[config.mk]
export PLATFORM = ihp-sg13g2
export DESIGN_NAME = instr_fetch_unit_flat
export DESIGN_NICKNAME = d
export VERILOG_FILES = /design/src/rtl/instr_fetch_unit_if.sv /design/src/rtl/instr_fetch_unit.sv /design/src/flat_wrapper.sv
export SDC_FILE = /design/constraint.sdc
export NUM_CORES = 1
export LEC_CHECK = 0
export ABC_AREA = 1
export ABC_CLOCK_PERIOD_IN_PS = 5500
export BUFFER_PORTS_ARGS = -buffer_cell sg13g2_buf_2
export CORE_MARGIN = 25
export CORE_UTILIZATION = 30
export DETAILED_ROUTE_END_ITERATION = 8
export HOLD_SLACK_MARGIN = 0.15
export MAX_ROUTING_LAYER = Metal4
export PLACE_DENSITY_LB_ADDON = 0.3
export SYNTH_ARGS = -nofsm -noshare
export SYNTH_HDL_FRONTEND = slang
export SYNTH_SLANG_ARGS = --single-unit
export TNS_END_PERCENT = 20
[constraint.sdc]
create_clock -name clk -period 5.5 [get_ports clk]
set_input_delay 0.825 -clock clk [delete_from_list [all_inputs] [get_ports clk]]
set_output_delay 0.825 -clock clk [all_outputs]
set_load 0.01 [all_outputs]
[src/rtl/instr_fetch_unit_if.sv]
// Instruction-memory fetch bus: request/ready handshake plus a response-valid
// return path. The fetch unit is the master, instruction memory the slave.
interface instr_fetch_unit_if;
  logic        imemReq;
  logic [31:0] imemAddr;
  logic        imemReady;
  logic        imemRspValid;
  logic [31:0] imemRspData;

  modport master (
    output imemReq,
    output imemAddr,
    input  imemReady,
    input  imemRspValid,
    input  imemRspData
  );

  modport slave (
    input  imemReq,
    input  imemAddr,
    output imemReady,
    output imemRspValid,
    output imemRspData
  );
endinterface

[src/rtl/instr_fetch_unit.sv]
// Instruction-fetch stage feeding the IF/ID register.
// Owns the PC, keeps at most one imem request outstanding, presents
// {pcOut, instructionOut, instrValid} registered, honours stall and redirect,
// and uses a kill flag to drop responses that belong to abandoned requests.
// Optional build macro FETCH_PERF_CNT_EN adds saturating performance counters
// (fetchCount, stallCycles, killCount).
//
// state   | meaning
// --------+-------------------------------------------------------------
// S_FETCH | request driven at pc; waiting for imemReady
// S_WAIT  | one request outstanding; waiting for imemRspValid
// S_HOLD  | response captured while IF/ID stalled; waiting for fetchEnable
module instr_fetch_unit #(
  parameter logic [31:0] RESET_PC  = 32'h0000_0000,
  parameter logic [31:0] NOP_INSTR = 32'h0000_0013
) (
  input  logic               clk,
  input  logic               rst,
  input  logic               fetchEnable,
  input  logic               redirectValid,
  input  logic [31:0]        redirectPc,
  instr_fetch_unit_if.master imem,
  output logic [31:0]        pcOut,
  output logic [31:0]        instructionOut,
  output logic               instrValid
`ifdef FETCH_PERF_CNT_EN
  ,
  output logic [31:0]        fetchCount,
  output logic [31:0]        stallCycles,
  output logic [15:0]        killCount
`endif
);

  typedef enum logic [1:0] {
    S_FETCH = 2'd0,
    S_WAIT  = 2'd1,
    S_HOLD  = 2'd2
  } state_e;

  state_e      state_q, state_d;
  logic [31:0] pc_q, pc_d;
  logic        kill_q, kill_d;
  logic        kill_rst_d;
  logic [31:0] hold_q, hold_d;
  logic [31:0] pc_out_q, pc_out_d;
  logic [31:0] instr_out_q, instr_out_d;
  logic        valid_out_q, valid_out_d;

  // Request is a pure function of registered state, so it never glitches.
  assign imem.imemReq  = (state_q == S_FETCH);
  assign imem.imemAddr = pc_q & ~32'h3;

  assign pcOut          = pc_out_q;
  assign instructionOut = instr_out_q;
  assign instrValid     = valid_out_q;

  // Value of kill loaded by reset: a request accepted at or before the reset
  // edge whose response has not yet returned is still in flight and must be
  // dropped when it arrives.
  always_comb begin
    kill_rst_d = 1'b0;
    if (!imem.imemRspValid) begin
      kill_rst_d = (state_q == S_WAIT) || kill_q;
    end
    if ((state_q == S_FETCH) && imem.imemReady) begin
      kill_rst_d = 1'b1;
    end
  end

  // Next-state, PC, kill and output-register logic; redirect overrides the FSM.
  always_comb begin
    state_d     = state_q;
    pc_d        = pc_q;
    kill_d      = kill_q;
    hold_d      = hold_q;
    pc_out_d    = pc_out_q;
    instr_out_d = instr_out_q;
    valid_out_d = valid_out_q;

    // IF/ID accepting with nothing new to offer: present a bubble, keep pcOut.
    if (fetchEnable) begin
      instr_out_d = NOP_INSTR;
      valid_out_d = 1'b0;
    end

    if (redirectValid) begin
      pc_d        = redirectPc & ~32'h3;
      instr_out_d = NOP_INSTR;
      valid_out_d = 1'b0;
      unique case (state_q)
        S_FETCH: begin
          if (imem.imemReady) begin
            // The request just accepted carries the old PC; kill its response.
            kill_d  = 1'b1;
            state_d = S_WAIT;
          end else begin
            kill_d  = kill_q && !imem.imemRspValid;
            state_d = S_FETCH;
          end
        end
        S_WAIT: begin
          if (imem.imemRspValid) begin
            // The in-flight response arrived with the redirect: drop it here,
            // nothing is left outstanding.
            kill_d  = 1'b0;
            state_d = S_FETCH;
          end else begin
            kill_d  = 1'b1;
            state_d = S_WAIT;
          end
        end
        S_HOLD: begin
          state_d = S_FETCH;
        end
        default: begin
          state_d = S_FETCH;
        end
      endcase
    end else begin
      unique case (state_q)
        S_FETCH: begin
          // A stale response landing before the next request is accepted
          // settles the pending kill without touching the outputs.
          if (imem.imemRspValid && kill_q) begin
            kill_d = 1'b0;
          end
          if (imem.imemReady) begin
            state_d = S_WAIT;
          end
        end
        S_WAIT: begin
          if (imem.imemRspValid) begin
            if (kill_q) begin
              kill_d  = 1'b0;
              state_d = S_FETCH;
            end else if (fetchEnable) begin
              pc_out_d    = pc_q;
              instr_out_d = imem.imemRspData;
              valid_out_d = 1'b1;
              pc_d        = pc_q + 32'd4;
              state_d     = S_FETCH;
            end else begin
              hold_d  = imem.imemRspData;
              state_d = S_HOLD;
            end
          end
        end
        S_HOLD: begin
          if (fetchEnable) begin
            pc_out_d    = pc_q;
            instr_out_d = hold_q;
            valid_out_d = 1'b1;
            pc_d        = pc_q + 32'd4;
            state_d     = S_FETCH;
          end
        end
        default: begin
          state_d = S_FETCH;
        end
      endcase
    end
  end

  // State and output registers with synchronous reset.
  always_ff @(posedge clk) begin
    if (rst) begin
      state_q     <= S_FETCH;
      pc_q        <= RESET_PC;
      kill_q      <= kill_rst_d;
      hold_q      <= '0;
      pc_out_q    <= '0;
      instr_out_q <= NOP_INSTR;
      valid_out_q <= 1'b0;
    end else begin
      state_q     <= state_d;
      pc_q        <= pc_d;
      kill_q      <= kill_d;
      hold_q      <= hold_d;
      pc_out_q    <= pc_out_d;
      instr_out_q <= instr_out_d;
      valid_out_q <= valid_out_d;
    end
  end

`ifdef FETCH_PERF_CNT_EN
  logic [31:0] fetch_count_q, fetch_count_d;
  logic [31:0] stall_cycles_q, stall_cycles_d;
  logic [15:0] kill_count_q, kill_count_d;
  logic        deliver_evt;
  logic        drop_evt;

  // Saturating event counters.
  always_comb begin
    deliver_evt = fetchEnable && valid_out_d && !redirectValid;
    drop_evt    = imem.imemRspValid &&
                  (((state_q == S_WAIT) && (kill_q || redirectValid)) ||
                   ((state_q == S_FETCH) && kill_q));

    fetch_count_d  = fetch_count_q;
    stall_cycles_d = stall_cycles_q;
    kill_count_d   = kill_count_q;
    if (deliver_evt && (fetch_count_q != '1)) begin
      fetch_count_d = fetch_count_q + 32'd1;
    end
    if (!fetchEnable && (stall_cycles_q != '1)) begin
      stall_cycles_d = stall_cycles_q + 32'd1;
    end
    if (drop_evt && (kill_count_q != '1)) begin
      kill_count_d = kill_count_q + 16'd1;
    end
  end

  // Counter registers.
  always_ff @(posedge clk) begin
    if (rst) begin
      fetch_count_q  <= '0;
      stall_cycles_q <= '0;
      kill_count_q   <= '0;
    end else begin
      fetch_count_q  <= fetch_count_d;
      stall_cycles_q <= stall_cycles_d;
      kill_count_q   <= kill_count_d;
    end
  end

  assign fetchCount  = fetch_count_q;
  assign stallCycles = stall_cycles_q;
  assign killCount   = kill_count_q;
`endif

endmodule

[src/flat_wrapper.sv]
// flat-port wrapper written by rule: the top's interface ports become plain ports
module instr_fetch_unit_flat 
#(
  parameter logic [31:0] RESET_PC  = 32'h0000_0000,
  parameter logic [31:0] NOP_INSTR = 32'h0000_0013
)
  (clk, rst, fetchEnable, redirectValid, redirectPc, pcOut, instructionOut, instrValid, imem_imemReq, imem_imemAddr, imem_imemReady, imem_imemRspValid, imem_imemRspData);
  instr_fetch_unit_if imem_i ();
  input  logic clk;
  input  logic rst;
  input  logic fetchEnable;
  input  logic redirectValid;
  input  logic [31:0] redirectPc;
  output logic [31:0] pcOut;
  output logic [31:0] instructionOut;
  output logic instrValid;
  output wire logic [$bits(imem_i.imemReq)-1:0] imem_imemReq;
  output wire logic [$bits(imem_i.imemAddr)-1:0] imem_imemAddr;
  input wire logic [$bits(imem_i.imemReady)-1:0] imem_imemReady;
  input wire logic [$bits(imem_i.imemRspValid)-1:0] imem_imemRspValid;
  input wire logic [$bits(imem_i.imemRspData)-1:0] imem_imemRspData;
  assign imem_imemReq = imem_i.imemReq;
  assign imem_imemAddr = imem_i.imemAddr;
  assign imem_i.imemReady = imem_imemReady;
  assign imem_i.imemRspValid = imem_imemRspValid;
  assign imem_i.imemRspData = imem_imemRspData;
  instr_fetch_unit #(.RESET_PC(RESET_PC), .NOP_INSTR(NOP_INSTR)) u_core (.clk(clk), .rst(rst), .fetchEnable(fetchEnable), .redirectValid(redirectValid), .redirectPc(redirectPc), .imem(imem_i), .pcOut(pcOut), .instructionOut(instructionOut), .instrValid(instrValid));
endmodule
==> results by group, run 1 <==
Status
  – Status: finished with violations
  – Failing checks: max-fanout violations

Synth
  – Main synth FF type: dfrbpq_1
  – Post-synthesis cell count: 725
  – Post-synth top area share: 0.553
  – Seq/Total Area, Yosys: 0.553
  – Most common cell in the netlist: a21oi_1
  – Cell Area, Synth: 11300 um^2
  – Synth area leader: dfrbpq_1
  – Synth cell types: 24
  – Yosys reg bits: 128
  – Avg Inst Size Synth: 15.6 um^2
  – List of most frequent post-synthesis cells: a21oi_1 (135), dfrbpq_1 (128), o21ai_1 (102)
  – Ys Warns: 1
  – Synth top area cells: dfrbpq_1 (55%), a21oi_1 (11%), o21ai_1 (8.2%)

Cells and area
  – Share of layout cells above drive strength 1: 0.201
  – Final instance area: 15300 um^2
  – ANT cells: 0
  – Finished Core Util: 0.410
  – Final nets: 1148
  – Area grow syn2layout: 35.1%
  – Filler Cell Count: 2397

Clocking
  – CTS Buffer Depth: 3
  – Post-cts gate resize count: 0
  – Worst skew pair latency: 0.37 ns
  – TritonCTS buffer count: 49
  – Register clock-pin slew on the reported worst setup and hold paths: 0.02 ns
  – Maximum level of the CTS H-tree: 5
  – CTS sink cnt: 128
  – Clk root buf: buf_8
  – Post-CTS setup buffer count: 0
  – CTS tree: built
  – Hold-fix buffers at CTS: 0

Global routing
  – First-pass GRT wire length: 41.2 mm
  – Initial antenna violation count: 0
  – Global route total overflow: 0
  – GRT Util Overall: 0.0842
  – Vias in the first global route: 6021
  – Largest net degree at the start of global routing: 17

Floorplanning
  – Die height: 244 um
  – # rows: 51
  – Core area: 37400 um^2
  – # Taps: 0
  – Starting density of the core: 0.303
  – Chip width: 244 um
  – Num ports: 168
  – Die area: 59800 um^2

Timing
  – Final period utilization: 0.515
  – Max Clock Freq: 353 MHz
  – Final worst slack: 2.67 ns
  – Max-fanout violation count: 1
  – Setup TNS: 0 ns
  – Fin. Hold Viols: 0
  – Final setup viols: 0
  – Final min period: 2.83 ns
  – Unrepaired setup endpoints after global routing: false
  – Slew Limit Fails: 0
  – Worst Max-Slew Pin Slew: 0.455 ns
  – Max-slew headroom: 0.818
  – Skew final: 0.00499 ns

Placement
  – GP Congestion: 0.659
  – Placement Cell Area: 13800 um^2
  – Post-Place Worst Slack: 2.67 ns
  – Port Buffers: 161
  – HPWL Detailed: 21.6 mm

Power and ir drop
  – Internal: 2.21 mW
  – Power Total: 2.67 mW
  – Clock Power Share: 0.454
  – Pwr per Cell Area: 174 nW/um^2
  – Logic gate share of total power: 0.053
  – Seq pwr share: 0.493
  – Switching power: 458 uW
  – Pleak: 1450 nW
  – Peak VDD IR: 3.21 mV
  – Sw frac: 0.172

Setup path
  – Worst R2R Setup Slack: 2.67 ns
  – Critical path arrival: 3.07 ns
  – Slowest CP cell: nor3_2
  – Worst r2r dst: u_core.pc_q[28]
  – Crit end category: flop
  – Worst-path maximum fanout: 8
  – Worst setup path class: flop to flop
  – Startpoint Class: flop
  – CP peak stage delay: 0.30 ns
  – Crit path top cell by count: nor3_2
  – CP Cell Sequence: nand3_1 -> nor3_2 -> nand4_1 -> nor3_2 -> nand4_1 -> nor3_2 -> nand4_1 -> nor3_2 -> nand4_1 -> nor3_2 -> nand2_2 -> xnor2_1 -> o21ai_1 -> a21oi_1
  – Worst Path Required: 5.74 ns
  – Launching point of the worst reg2reg path: u_core.pc_q[3]
  – Worst Reg2Reg Path Length in Cells: 14

Routing
  – Average wire per standard cell: 25.4 um
  – DRT antenna net count: 0
  – Post-DR vias/cell: 5.26
  – DR DRC count: 0
  – Router iterations before antenna repair: 4
  – DR iter-0 viols: 230
  – WL final: 27.3 mm
  – Via count: 5659

Hold path
  – Worst hold endpoint: u_core.pcOut[20]
  – Hold Startpoint: u_core.pcOut[20]
  – Worst min path class: flop to flop
  – Worst Hold Path Cells: 2

Flow run
  – Max_cap viols: 0
worst max-delay path: cells and delay by family, from the launching register on:
kind	cells	cell delay [ns]
xor gates and xnor gates	1	0.11
DFF	1	0.23
AOI/OAI and AO/OA	2	0.17
and+or+nand+nor	11	2.19
per-layer routing:
layer   wire length, um  track usage  vias up
Metal2            13700        0.140     2491
Metal1                -            -     3126
Metal5                0            -        -
Metal3            13300        0.106       42
Metal4              318            0        0
cell families (layout without fill, tap and decap cells):
logic type	Yosys count	after routing	synth area share
flops	128	128	0.553
compound gates	288	288	0.242
xor+xnor	12	12	0.0154
other cells	2	132	0.00128
simple gates	137	137	0.103
buf+inv	158	379	0.0857
area by class of cell:
type / count / area [um^2] / share of cell area
Tie cell: 132 / 958 / 0.0625
Sequential cell: 128 / 6270 / 0.409
Inverter: 100 / 544 / 0.0355
Multi-Input combinational cell: 437 / 4090 / 0.267
Timing Repair Buffer: 230 / 1960 / 0.128
Clock buffer: 49 / 1500 / 0.0981
flip-flops by register name, summed over array words and instances, names as in the netlist:
signal and flops:
u_core.kill_q 1, u_core.instrValid 1, u_core.state_q 2, u_core.hold_q 32, u_core.instructionOut 32, u_core.pcOut 30, u_core.pc_q 30
how the worst max path moves through the flow:
stage                         startpoint              end  depth (start not counted)
after global placement    u_core.pc_q[3]  u_core.pc_q[28]                         14
final                     u_core.pc_q[3]  u_core.pc_q[28]                         14
after detailed placement  u_core.pc_q[3]  u_core.pc_q[28]                         14
after CTS                 u_core.pc_q[3]  u_core.pc_q[28]                         14
after global routing      u_core.pc_q[3]  u_core.pc_q[28]                         14
after floorplan           u_core.pc_q[4]  u_core.pc_q[28]                         14
power by group through the flow:
| stage | clock network [mW] | registers [mW] | logic, mW |
|---|---|---|---|
| after floorplan | 0 | 1.32 | 0.0773 |
| after global placement | 0 | 1.33 | 0.141 |
| after detailed placement | 0 | 1.33 | 0.143 |
| after CTS | 1.23 | 1.32 | 0.143 |
| after global routing | 1.28 | 1.32 | 0.163 |
| final | 1.21 | 1.32 | 0.142 |
stage by stage:
step	hold WS (ns)	instances
final	0.280	1076
after global placement	0.275	1027
after global routing	0.296	1076
after floorplan	0.266	855
after detailed placement	0.277	1027
after CTS	0.285	1076
cells in the final DEF, fill, tap and decap left out, drive strengths merged:
cell / n
a221oi: 5
xnor2: 10
a21oi: 135
inv: 100
nand3: 39
a22oi: 32
nor2b: 5
dfrbpq: 128
o21ai: 102
nand4: 5
tiehi: 128
and3: 2
nor3: 7
tielo: 4
or2: 1
buf: 279
xor2: 2
a21o: 14
nand2b: 4
nor2: 15
nand2: 59
(Power assumes the default switching activity.)
==> inputs of run 2 (changes only) <==
ABC_CLOCK_PERIOD_IN_PS = 2300   (was 5500)
clock period = 2.3 ns   (was 5.5 ns; I/O delays follow)
==> run 2 against run 1 <==
Net effect: largest power group unchanged; the run still ends with max-fanout violations unresolved; clock skew hardly changed; critical path depth is 1 higher; global-route usage is 0.065 points lower; utilization is 0.57 points higher; via count is 1.7% higher; total power is 140% higher; setup slack worse by 2.7 ns.
==> results by group, run 2 (synthesis gave the netlist of run 1 again) <==
Global routing
  – GRT Util Overall: 0.0835 (was 0.0842)
  – Largest net degree at the start of global routing: 17 (unchanged)
  – Vias in the first global route: 6088 (was 6021)
  – First-pass GRT wire length: 41.1 mm (was 41.2 mm)
  – Initial antenna violation count: 0 (unchanged)
  – Global route total overflow: 0 (unchanged)

Routing
  – DR WL Metal3: 13.1 mm (was 13.3 mm)
  – Router iterations before antenna repair: 4 (unchanged)
  – Post-DR vias/cell: 5.23 (was 5.26)
  – Via count: 5756 (was 5659)
  – DR DRC count: 0 (unchanged)
  – WL final: 27.3 mm (about the same)
  – Average wire per standard cell: 24.8 um (was 25.4 um)
  – DR WL Metal4: 381 um (was 318 um)
  – Highest routed layer: Metal4 (unchanged)
  – DRT antenna net count: 0 (unchanged)
  – DR iter-0 viols: 249 (was 230)
  – DRT Metal2 WL: 13.8 mm (was 13.7 mm)

Setup path
  – Crit path top cell by count: nor3_2 (unchanged)
  – Startpoint Class: flop (unchanged)
  – Launching point of the worst reg2reg path: u_core.pc_q[2] (was u_core.pc_q[3])
  – Worst setup path class: flop to flop (unchanged)
  – Cell depth of the worst setup path: 15 (was 14)
  – Slowest CP cell: nand4_1 (was nor3_2)
  – Critical path's top delay family: simple AND/OR/NAND/NOR gates (unchanged)
  – CP Buf/Inv Count: 1 (was 0)
  – Worst Reg2Reg Path Length in Cells: 15 (was 14)
  – Worst R2R Setup Slack: 0.02 ns (was 2.67 ns)
  – CP Cell Sequence: nand3_1 -> nor3_2 -> nand4_1 -> nor3_2 -> nand4_1 -> nor3_2 -> nand4_1 -> nor3_2 -> nand4_1 -> nor3_2 -> buf_8 -> nand2_2 -> xnor2_1 -> o21ai_1 -> a21oi_1 (was nand3_1 -> nor3_2 -> nand4_1 -> nor3_2 -> nand4_1 -> nor3_2 -> nand4_1 -> nor3_2 -> nand4_1 -> nor3_2 -> nand2_2 -> xnor2_1 -> o21ai_1 -> a21oi_1)
  – Crit end category: flop (unchanged)
  – Worst-path maximum fanout: 8 (unchanged)
  – CP peak stage delay: 0.23 ns (was 0.30 ns)
  – Worst Path Required: 2.54 ns (was 5.74 ns)
  – Critical path arrival: 2.52 ns (was 3.07 ns)
  – Worst r2r dst: u_core.pc_q[28] (unchanged)

Cells and area
  – ANT cells: 0 (unchanged)
  – Most frequent cells in the layout: buf_2 (163), a21oi_1 (135), dfrbpq_1 (128), tiehi (128), o21ai_1 (102) (was buf_2 (161), a21oi_1 (135), dfrbpq_1 (128), tiehi (128), o21ai_1 (102))
  – Area grow syn2layout: 37.0% (was 35.1%)
  – Share of layout cells above drive strength 1: 0.200 (was 0.201)
  – Final instance area: 15500 um^2 (was 15300 um^2)
  – Most common cell after layout, fill and taps aside: buf_2 (unchanged)
  – Final nets: 1172 (was 1148)

Floorplanning
  – # Taps: 0 (unchanged)
  – Starting density of the core: 0.303 (unchanged)
  – Chip width: 244 um (unchanged)
  – Die area: 59800 um^2 (unchanged)
  – # rows: 51 (unchanged)
  – Core area: 37400 um^2 (unchanged)
  – Die height: 244 um (unchanged)
  – Num ports: 168 (unchanged)

Timing
  – Worst Max-Slew Pin Slew: 0.375 ns (was 0.455 ns)
  – Max Clock Freq: 438 MHz (was 353 MHz)
  – Final setup viols: 0 (unchanged)
  – Max-fanout violation count: 1 (unchanged)
  – Slew Limit Fails: 0 (unchanged)
  – Final min period: 2.28 ns (was 2.83 ns)
  – Final period utilization: 0.993 (was 0.515)
  – Fin. Hold Viols: 0 (unchanged)
  – Skew final: 0.00522 ns (was 0.00499 ns)
  – Max-slew headroom: 0.851 (was 0.818)
  – Unrepaired setup endpoints after global routing: true (was false)
  – Worst hold slack: 0.175 ns (was 0.280 ns)
  – Setup TNS: 0 ns (unchanged)

Power and ir drop
  – Clock Power Share: 0.452 (was 0.454)
  – Seq pwr share: 0.493 (about the same)
  – Pwr per Cell Area: 410 nW/um^2 (was 174 nW/um^2)
  – Peak VDD IR: 9.39 mV (was 3.21 mV)
  – Internal: 5.29 mW (was 2.21 mW)
  – Logic gate share of total power: 0.055 (was 0.053)
  – Switching power: 1.08 mW (was 458 uW)
  – Pleak: 1440 nW (was 1450 nW)
  – Sw frac: 0.170 (was 0.172)

Hold path
  – Hold Startpoint: redirectPc[11] (was u_core.pcOut[20])
  – Worst hold endpoint: u_core.pc_q[11] (was u_core.pcOut[20])
  – Worst min path class: primary input to flop (was flop to flop)
  – Worst Hold Path Cells: 3 (was 2)

Flow run
  – Max_cap viols: 0 (unchanged)

Placement
  – GP Congestion: 0.671 (was 0.659)
  – Placement Cell Area: 14000 um^2 (was 13800 um^2)
  – Port Buffers: 161 (unchanged)
  – HPWL Detailed: 21.8 mm (was 21.6 mm)

Clocking
  – Register clock-pin slew on the reported worst setup and hold paths: 0.02 ns (about the same)
  – Worst skew pair latency: 0.37 ns (about the same)
  – TritonCTS buffer count: 49 (unchanged)
  – Clk root buf: buf_8 (unchanged)
  – CTS sink cnt: 128 (unchanged)
  – CTS Buffer Depth: 3 (unchanged)
  – CTS tree: built (unchanged)
  – Maximum level of the CTS H-tree: 5 (unchanged)

Status
  – Failing checks: max-fanout violations (unchanged)
  – Status: finished with violations (unchanged)
-- run 2: how the worst max path moves through the flow --
stage / startpoint / endpoint / slack, ns
after floorplan: u_core.pc_q[4] / u_core.pc_q[28] / -0.04
after global placement: u_core.pc_q[4] / u_core.pc_q[28] / 0.1
after detailed placement: u_core.pc_q[3] / u_core.pc_q[28] / 0.04
after CTS: u_core.pc_q[3] / u_core.pc_q[28] / 0.004
after global routing: u_core.pc_q[2] / u_core.pc_q[28] / -0.16
final: u_core.pc_q[2] / u_core.pc_q[28] / 0.02
-- run 2: final cells by class --
cell class              count  area [um^2]
multi-input cells         437         4090
tie cells                 132          958
flip-flops and latches    128         6270
clock buffers              49         1500
inverters                 100          546
fillers                  2377        21800
repair buffers            254         2170
-- run 2: power by group through the flow --
stage,logic (mW),registers (mW),clock network (mW)
2_1_floorplan,0.185,3.17,0
3_3_place_gp,0.348,3.16,0
3_5_place_dp,0.349,3.17,0
4_1_cts,0.353,3.14,2.94
5_1_grt,0.401,3.15,3.05
6_report,0.352,3.14,2.88
-- run 2: what timing repair did --
action | in CTS | in global routing
setup buffers | 0 | 5
gates resized for setup | 0 | 3
endpoints found under the setup margin | 0 | 8
hold buffers | 2 | 0
hold endpoints to repair | 2 | 0
-- run 2: per-stage QoR --
stage               instances  power (mW)  utilization  worst slack, ns
CTS                      1095        6.43        0.414          0.00408
global placement         1044        3.51        0.373           0.0950
finish                   1100        6.37        0.416           0.0153
detailed placement       1044        3.52        0.373           0.0418
global route             1100        6.60        0.416           -0.164
floorplan                 855        3.35            -          -0.0438
-- run 2: layer usage --
metal | vias up | track usage
Metal1 | 3174 | -
Metal4 | 0 | 0
Metal5 | - | -
Metal3 | 90 | 0.105
Metal2 | 2492 | 0.140
-- run 2: worst register-to-register path, stage by stage (launching register included) --
cell	delay [ns]
dfrbpq_1	0.18
nand3_1	0.11
nor3_2	0.14
nand4_1	0.23
nor3_2	0.17
nand4_1	0.18
nor3_2	0.13
nand4_1	0.17
nor3_2	0.11
nand4_1	0.18
nor3_2	0.13
buf_8	0.11
nand2_2	0.06
xnor2_1	0.10
o21ai_1	0.09
a21oi_1	0.07
==> inputs of run 3 (changes only) <==
CELL_PAD_IN_SITES_DETAIL_PLACEMENT = 1   (was unset)
CELL_PAD_IN_SITES_GLOBAL_PLACEMENT = 2   (was unset)
==> run 3 against run 2 <==
Net effect: the flow still finishes with violations (max-fanout violations); clock skew down 0.00078 ns; critical path depth grew 2; flip-flop and latch count is the same; final cell count is 0.18% lower; routed wire length is 6.6% higher; register-to-register slack better by 0.05 ns; cell area is essentially flat; via count shrank 0.14%; combinational power is 2% higher; count of clock-buffer cells in the layout stayed put; clock power about the same; maximum frequency rose by 2.3%; largest power group unchanged.
==> results by group, run 3 (synthesis gave the netlist of run 1 again) <==
Status
  – Status: finished with violations (unchanged)
  – Failing checks: max-fanout violations (unchanged)

Cells and area
  – Share of layout cells above drive strength 1: 0.206 (was 0.200)
  – Filler Cell Count: 2675 (was 2377)
  – Final nets: 1170 (was 1172)
  – Most frequent cells in the layout: buf_2 (168), a21oi_1 (135), dfrbpq_1 (128), tiehi (128), o21ai_1 (102) (was buf_2 (163), a21oi_1 (135), dfrbpq_1 (128), tiehi (128), o21ai_1 (102))
  – Multi-input gate area: 4090 um^2 (unchanged)
  – ANT cells: 0 (unchanged)
  – Area grow syn2layout: 37.0% (about the same)
  – Most common cell after layout, fill and taps aside: buf_2 (unchanged)
  – Non-filler cells, final: 1098 (was 1100)
  – Register area: 6270 um^2 (unchanged)

Routing
  – Via count: 5748 (was 5756)
  – Post-DR vias/cell: 5.23 (about the same)
  – DR iter-0 viols: 167 (was 249)
  – Average wire per standard cell: 26.5 um (was 24.8 um)
  – DR WL Metal4: 255 um (was 381 um)
  – DR WL Metal3: 13.2 mm (was 13.1 mm)
  – WL final: 29.1 mm (was 27.3 mm)
  – Router iterations before antenna repair: 4 (unchanged)
  – DRT Metal2 WL: 15.7 mm (was 13.8 mm)
  – DRT antenna net count: 0 (unchanged)
  – DR DRC count: 0 (unchanged)

Power and ir drop
  – Pwr per Cell Area: 411 nW/um^2 (was 410 nW/um^2)
  – Internal: 5.29 mW (about the same)
  – Sw frac: 0.171 (was 0.170)
  – Clock Power Share: 0.452 (about the same)
  – Switching power: 1.09 mW (was 1.08 mW)
  – Pleak: 1350 nW (was 1440 nW)
  – Seq pwr share: 0.492 (was 0.493)
  – Logic gate share of total power: 0.056 (was 0.055)
  – Peak VDD IR: 13.2 mV (was 9.39 mV)

Hold path
  – Hold Startpoint: redirectPc[12] (was redirectPc[11])
  – Worst hold endpoint: u_core.pc_q[12] (was u_core.pc_q[11])
  – Worst min path class: primary input to flop (unchanged)
  – Worst Hold Path Cells: 3 (unchanged)

Floorplanning
  – # rows: 51 (unchanged)
  – Num ports: 168 (unchanged)
  – Die area: 59800 um^2 (unchanged)
  – Core area: 37400 um^2 (unchanged)
  – # Taps: 0 (unchanged)
  – Chip width: 244 um (unchanged)
  – Die height: 244 um (unchanged)
  – Starting density of the core: 0.303 (unchanged)

Clocking
  – Worst skew pair latency: 0.37 ns (about the same)
  – Register clock-pin slew on the reported worst setup and hold paths: 0.02 ns (about the same)
  – Clk root buf: buf_8 (unchanged)
  – CTS Buffer Depth: 3 (unchanged)
  – Maximum level of the CTS H-tree: 5 (unchanged)
  – CTS sink cnt: 128 (unchanged)
  – TritonCTS buffer count: 49 (unchanged)
  – CTS tree: built (unchanged)

Timing
  – Max-fanout violation count: 1 (unchanged)
  – Unrepaired setup endpoints after global routing: true (unchanged)
  – Final setup viols: 0 (unchanged)
  – Max Clock Freq: 448 MHz (was 438 MHz)
  – Worst Max-Slew Pin Slew: 0.336 ns (was 0.375 ns)
  – Max-slew headroom: 0.866 (was 0.851)
  – Fin. Hold Viols: 0 (unchanged)
  – Slew Limit Fails: 0 (unchanged)
  – Skew final: 0.00445 ns (was 0.00522 ns)
  – Worst hold slack: 0.177 ns (was 0.175 ns)
  – Final min period: 2.23 ns (was 2.28 ns)
  – Final period utilization: 0.971 (was 0.993)

Setup path
  – Crit end category: flop (unchanged)
  – Launching point of the worst reg2reg path: u_core.pc_q[2] (unchanged)
  – Worst r2r dst: u_core.pc_q[26] (was u_core.pc_q[28])
  – Worst-path maximum fanout: 3 (was 8)
  – Worst Path Required: 2.54 ns (about the same)
  – Worst Reg2Reg Path Length in Cells: 17 (was 15)
  – Worst R2R Setup Slack: 0.07 ns (was 0.02 ns)
  – CP startpoint: u_core.pc_q[2] (unchanged)
  – Worst setup path class: flop to flop (unchanged)
  – Startpoint Class: flop (unchanged)
  – Critical path arrival: 2.47 ns (was 2.52 ns)

Placement
  – Port Buffers: 161 (unchanged)
  – Placed Instances: 1041 (was 1044)
  – GP Congestion: 0.639 (was 0.671)
  – HPWL Detailed: 23.3 mm (was 21.8 mm)

Global routing
  – First-pass GRT wire length: 43.4 mm (was 41.1 mm)
  – Largest net degree at the start of global routing: 17 (unchanged)
  – Initial antenna violation count: 0 (unchanged)
  – GRT Util Overall: 0.0888 (was 0.0835)
  – Vias in the first global route: 6379 (was 6088)
  – Global route total overflow: 0 (unchanged)

Flow run
  – Max_cap viols: 0 (unchanged)
[run 3: cell type report]
type / count / area share
sequential: 128 / 0.403
multi-input combinational: 437 / 0.263
timing repair buffer: 252 / 0.140
clock buffer: 49 / 0.0967
tie: 132 / 0.0616
inverter: 100 / 0.0350
[run 3: power groups by stage]
stage	Combinational [mW]	Sequential [mW]	Clock [mW]
floorplan	0.185	3.17	0
global placement	0.356	3.16	0
detailed placement	0.357	3.17	0
CTS	0.362	3.14	2.93
global route	0.409	3.15	3.05
finish	0.358	3.14	2.89
[run 3: repair_timing]
action                                  4_1_cts  5_1_grt
hold buffers                                  2        0
setup buffers                                 1        5
gates resized for setup                       0        3
endpoints found under the hold margin         2        0
endpoints found under the setup margin        1        6
pin swaps                                     0        1
[run 3: routing by layer]
layer,GRT usage,share of wire
Metal5,-,0
Metal4,0,0.0088
Metal3,0.107,0.45
Metal2,0.154,0.54
[run 3: worst max-delay path by stage]
stage                 endpoint  slack (ns)
2_1_floorplan  u_core.pc_q[28]       -0.04
3_3_place_gp   u_core.pc_q[28]        0.07
3_5_place_dp   u_core.pc_q[28]        0.02
4_1_cts        u_core.pc_q[28]        0.04
5_1_grt        u_core.pc_q[28]       -0.18
6_report       u_core.pc_q[26]        0.07
[run 3: through the flow]
| step | area, um^2 | utilization | setup TNS [ns] | setup WS (ns) | power (mW) |
|---|---|---|---|---|---|
| global placement | 13900 | 0.373 | 0 | 0.0718 | 3.52 |
| detailed placement | 13900 | 0.373 | 0 | 0.0229 | 3.52 |
| floorplan | 12300 | - | -0.0950 | -0.0438 | 3.35 |
| finish | 15500 | 0.416 | 0 | 0.0674 | 6.39 |
| CTS | 15500 | 0.414 | 0 | 0.0385 | 6.44 |
| global route | 15500 | 0.416 | -0.850 | -0.175 | 6.61 |
[run 3: critical path, stage by stage, from the launching register on]
cell and delay [ns]:
dfrbpq_1 0.18, nand3_1 0.15, nor3_2 0.13, nand4_1 0.18, nor3_2 0.14, nand4_1 0.17
nor3_2 0.11, nand4_1 0.15, nor3_2 0.12, nand4_1 0.13, buf_2 0.12, buf_1 0.07
buf_1 0.06, buf_2 0.08, o21ai_1 0.08, nand2b_1 0.07, a21o_1 0.11, a21oi_1 0.06
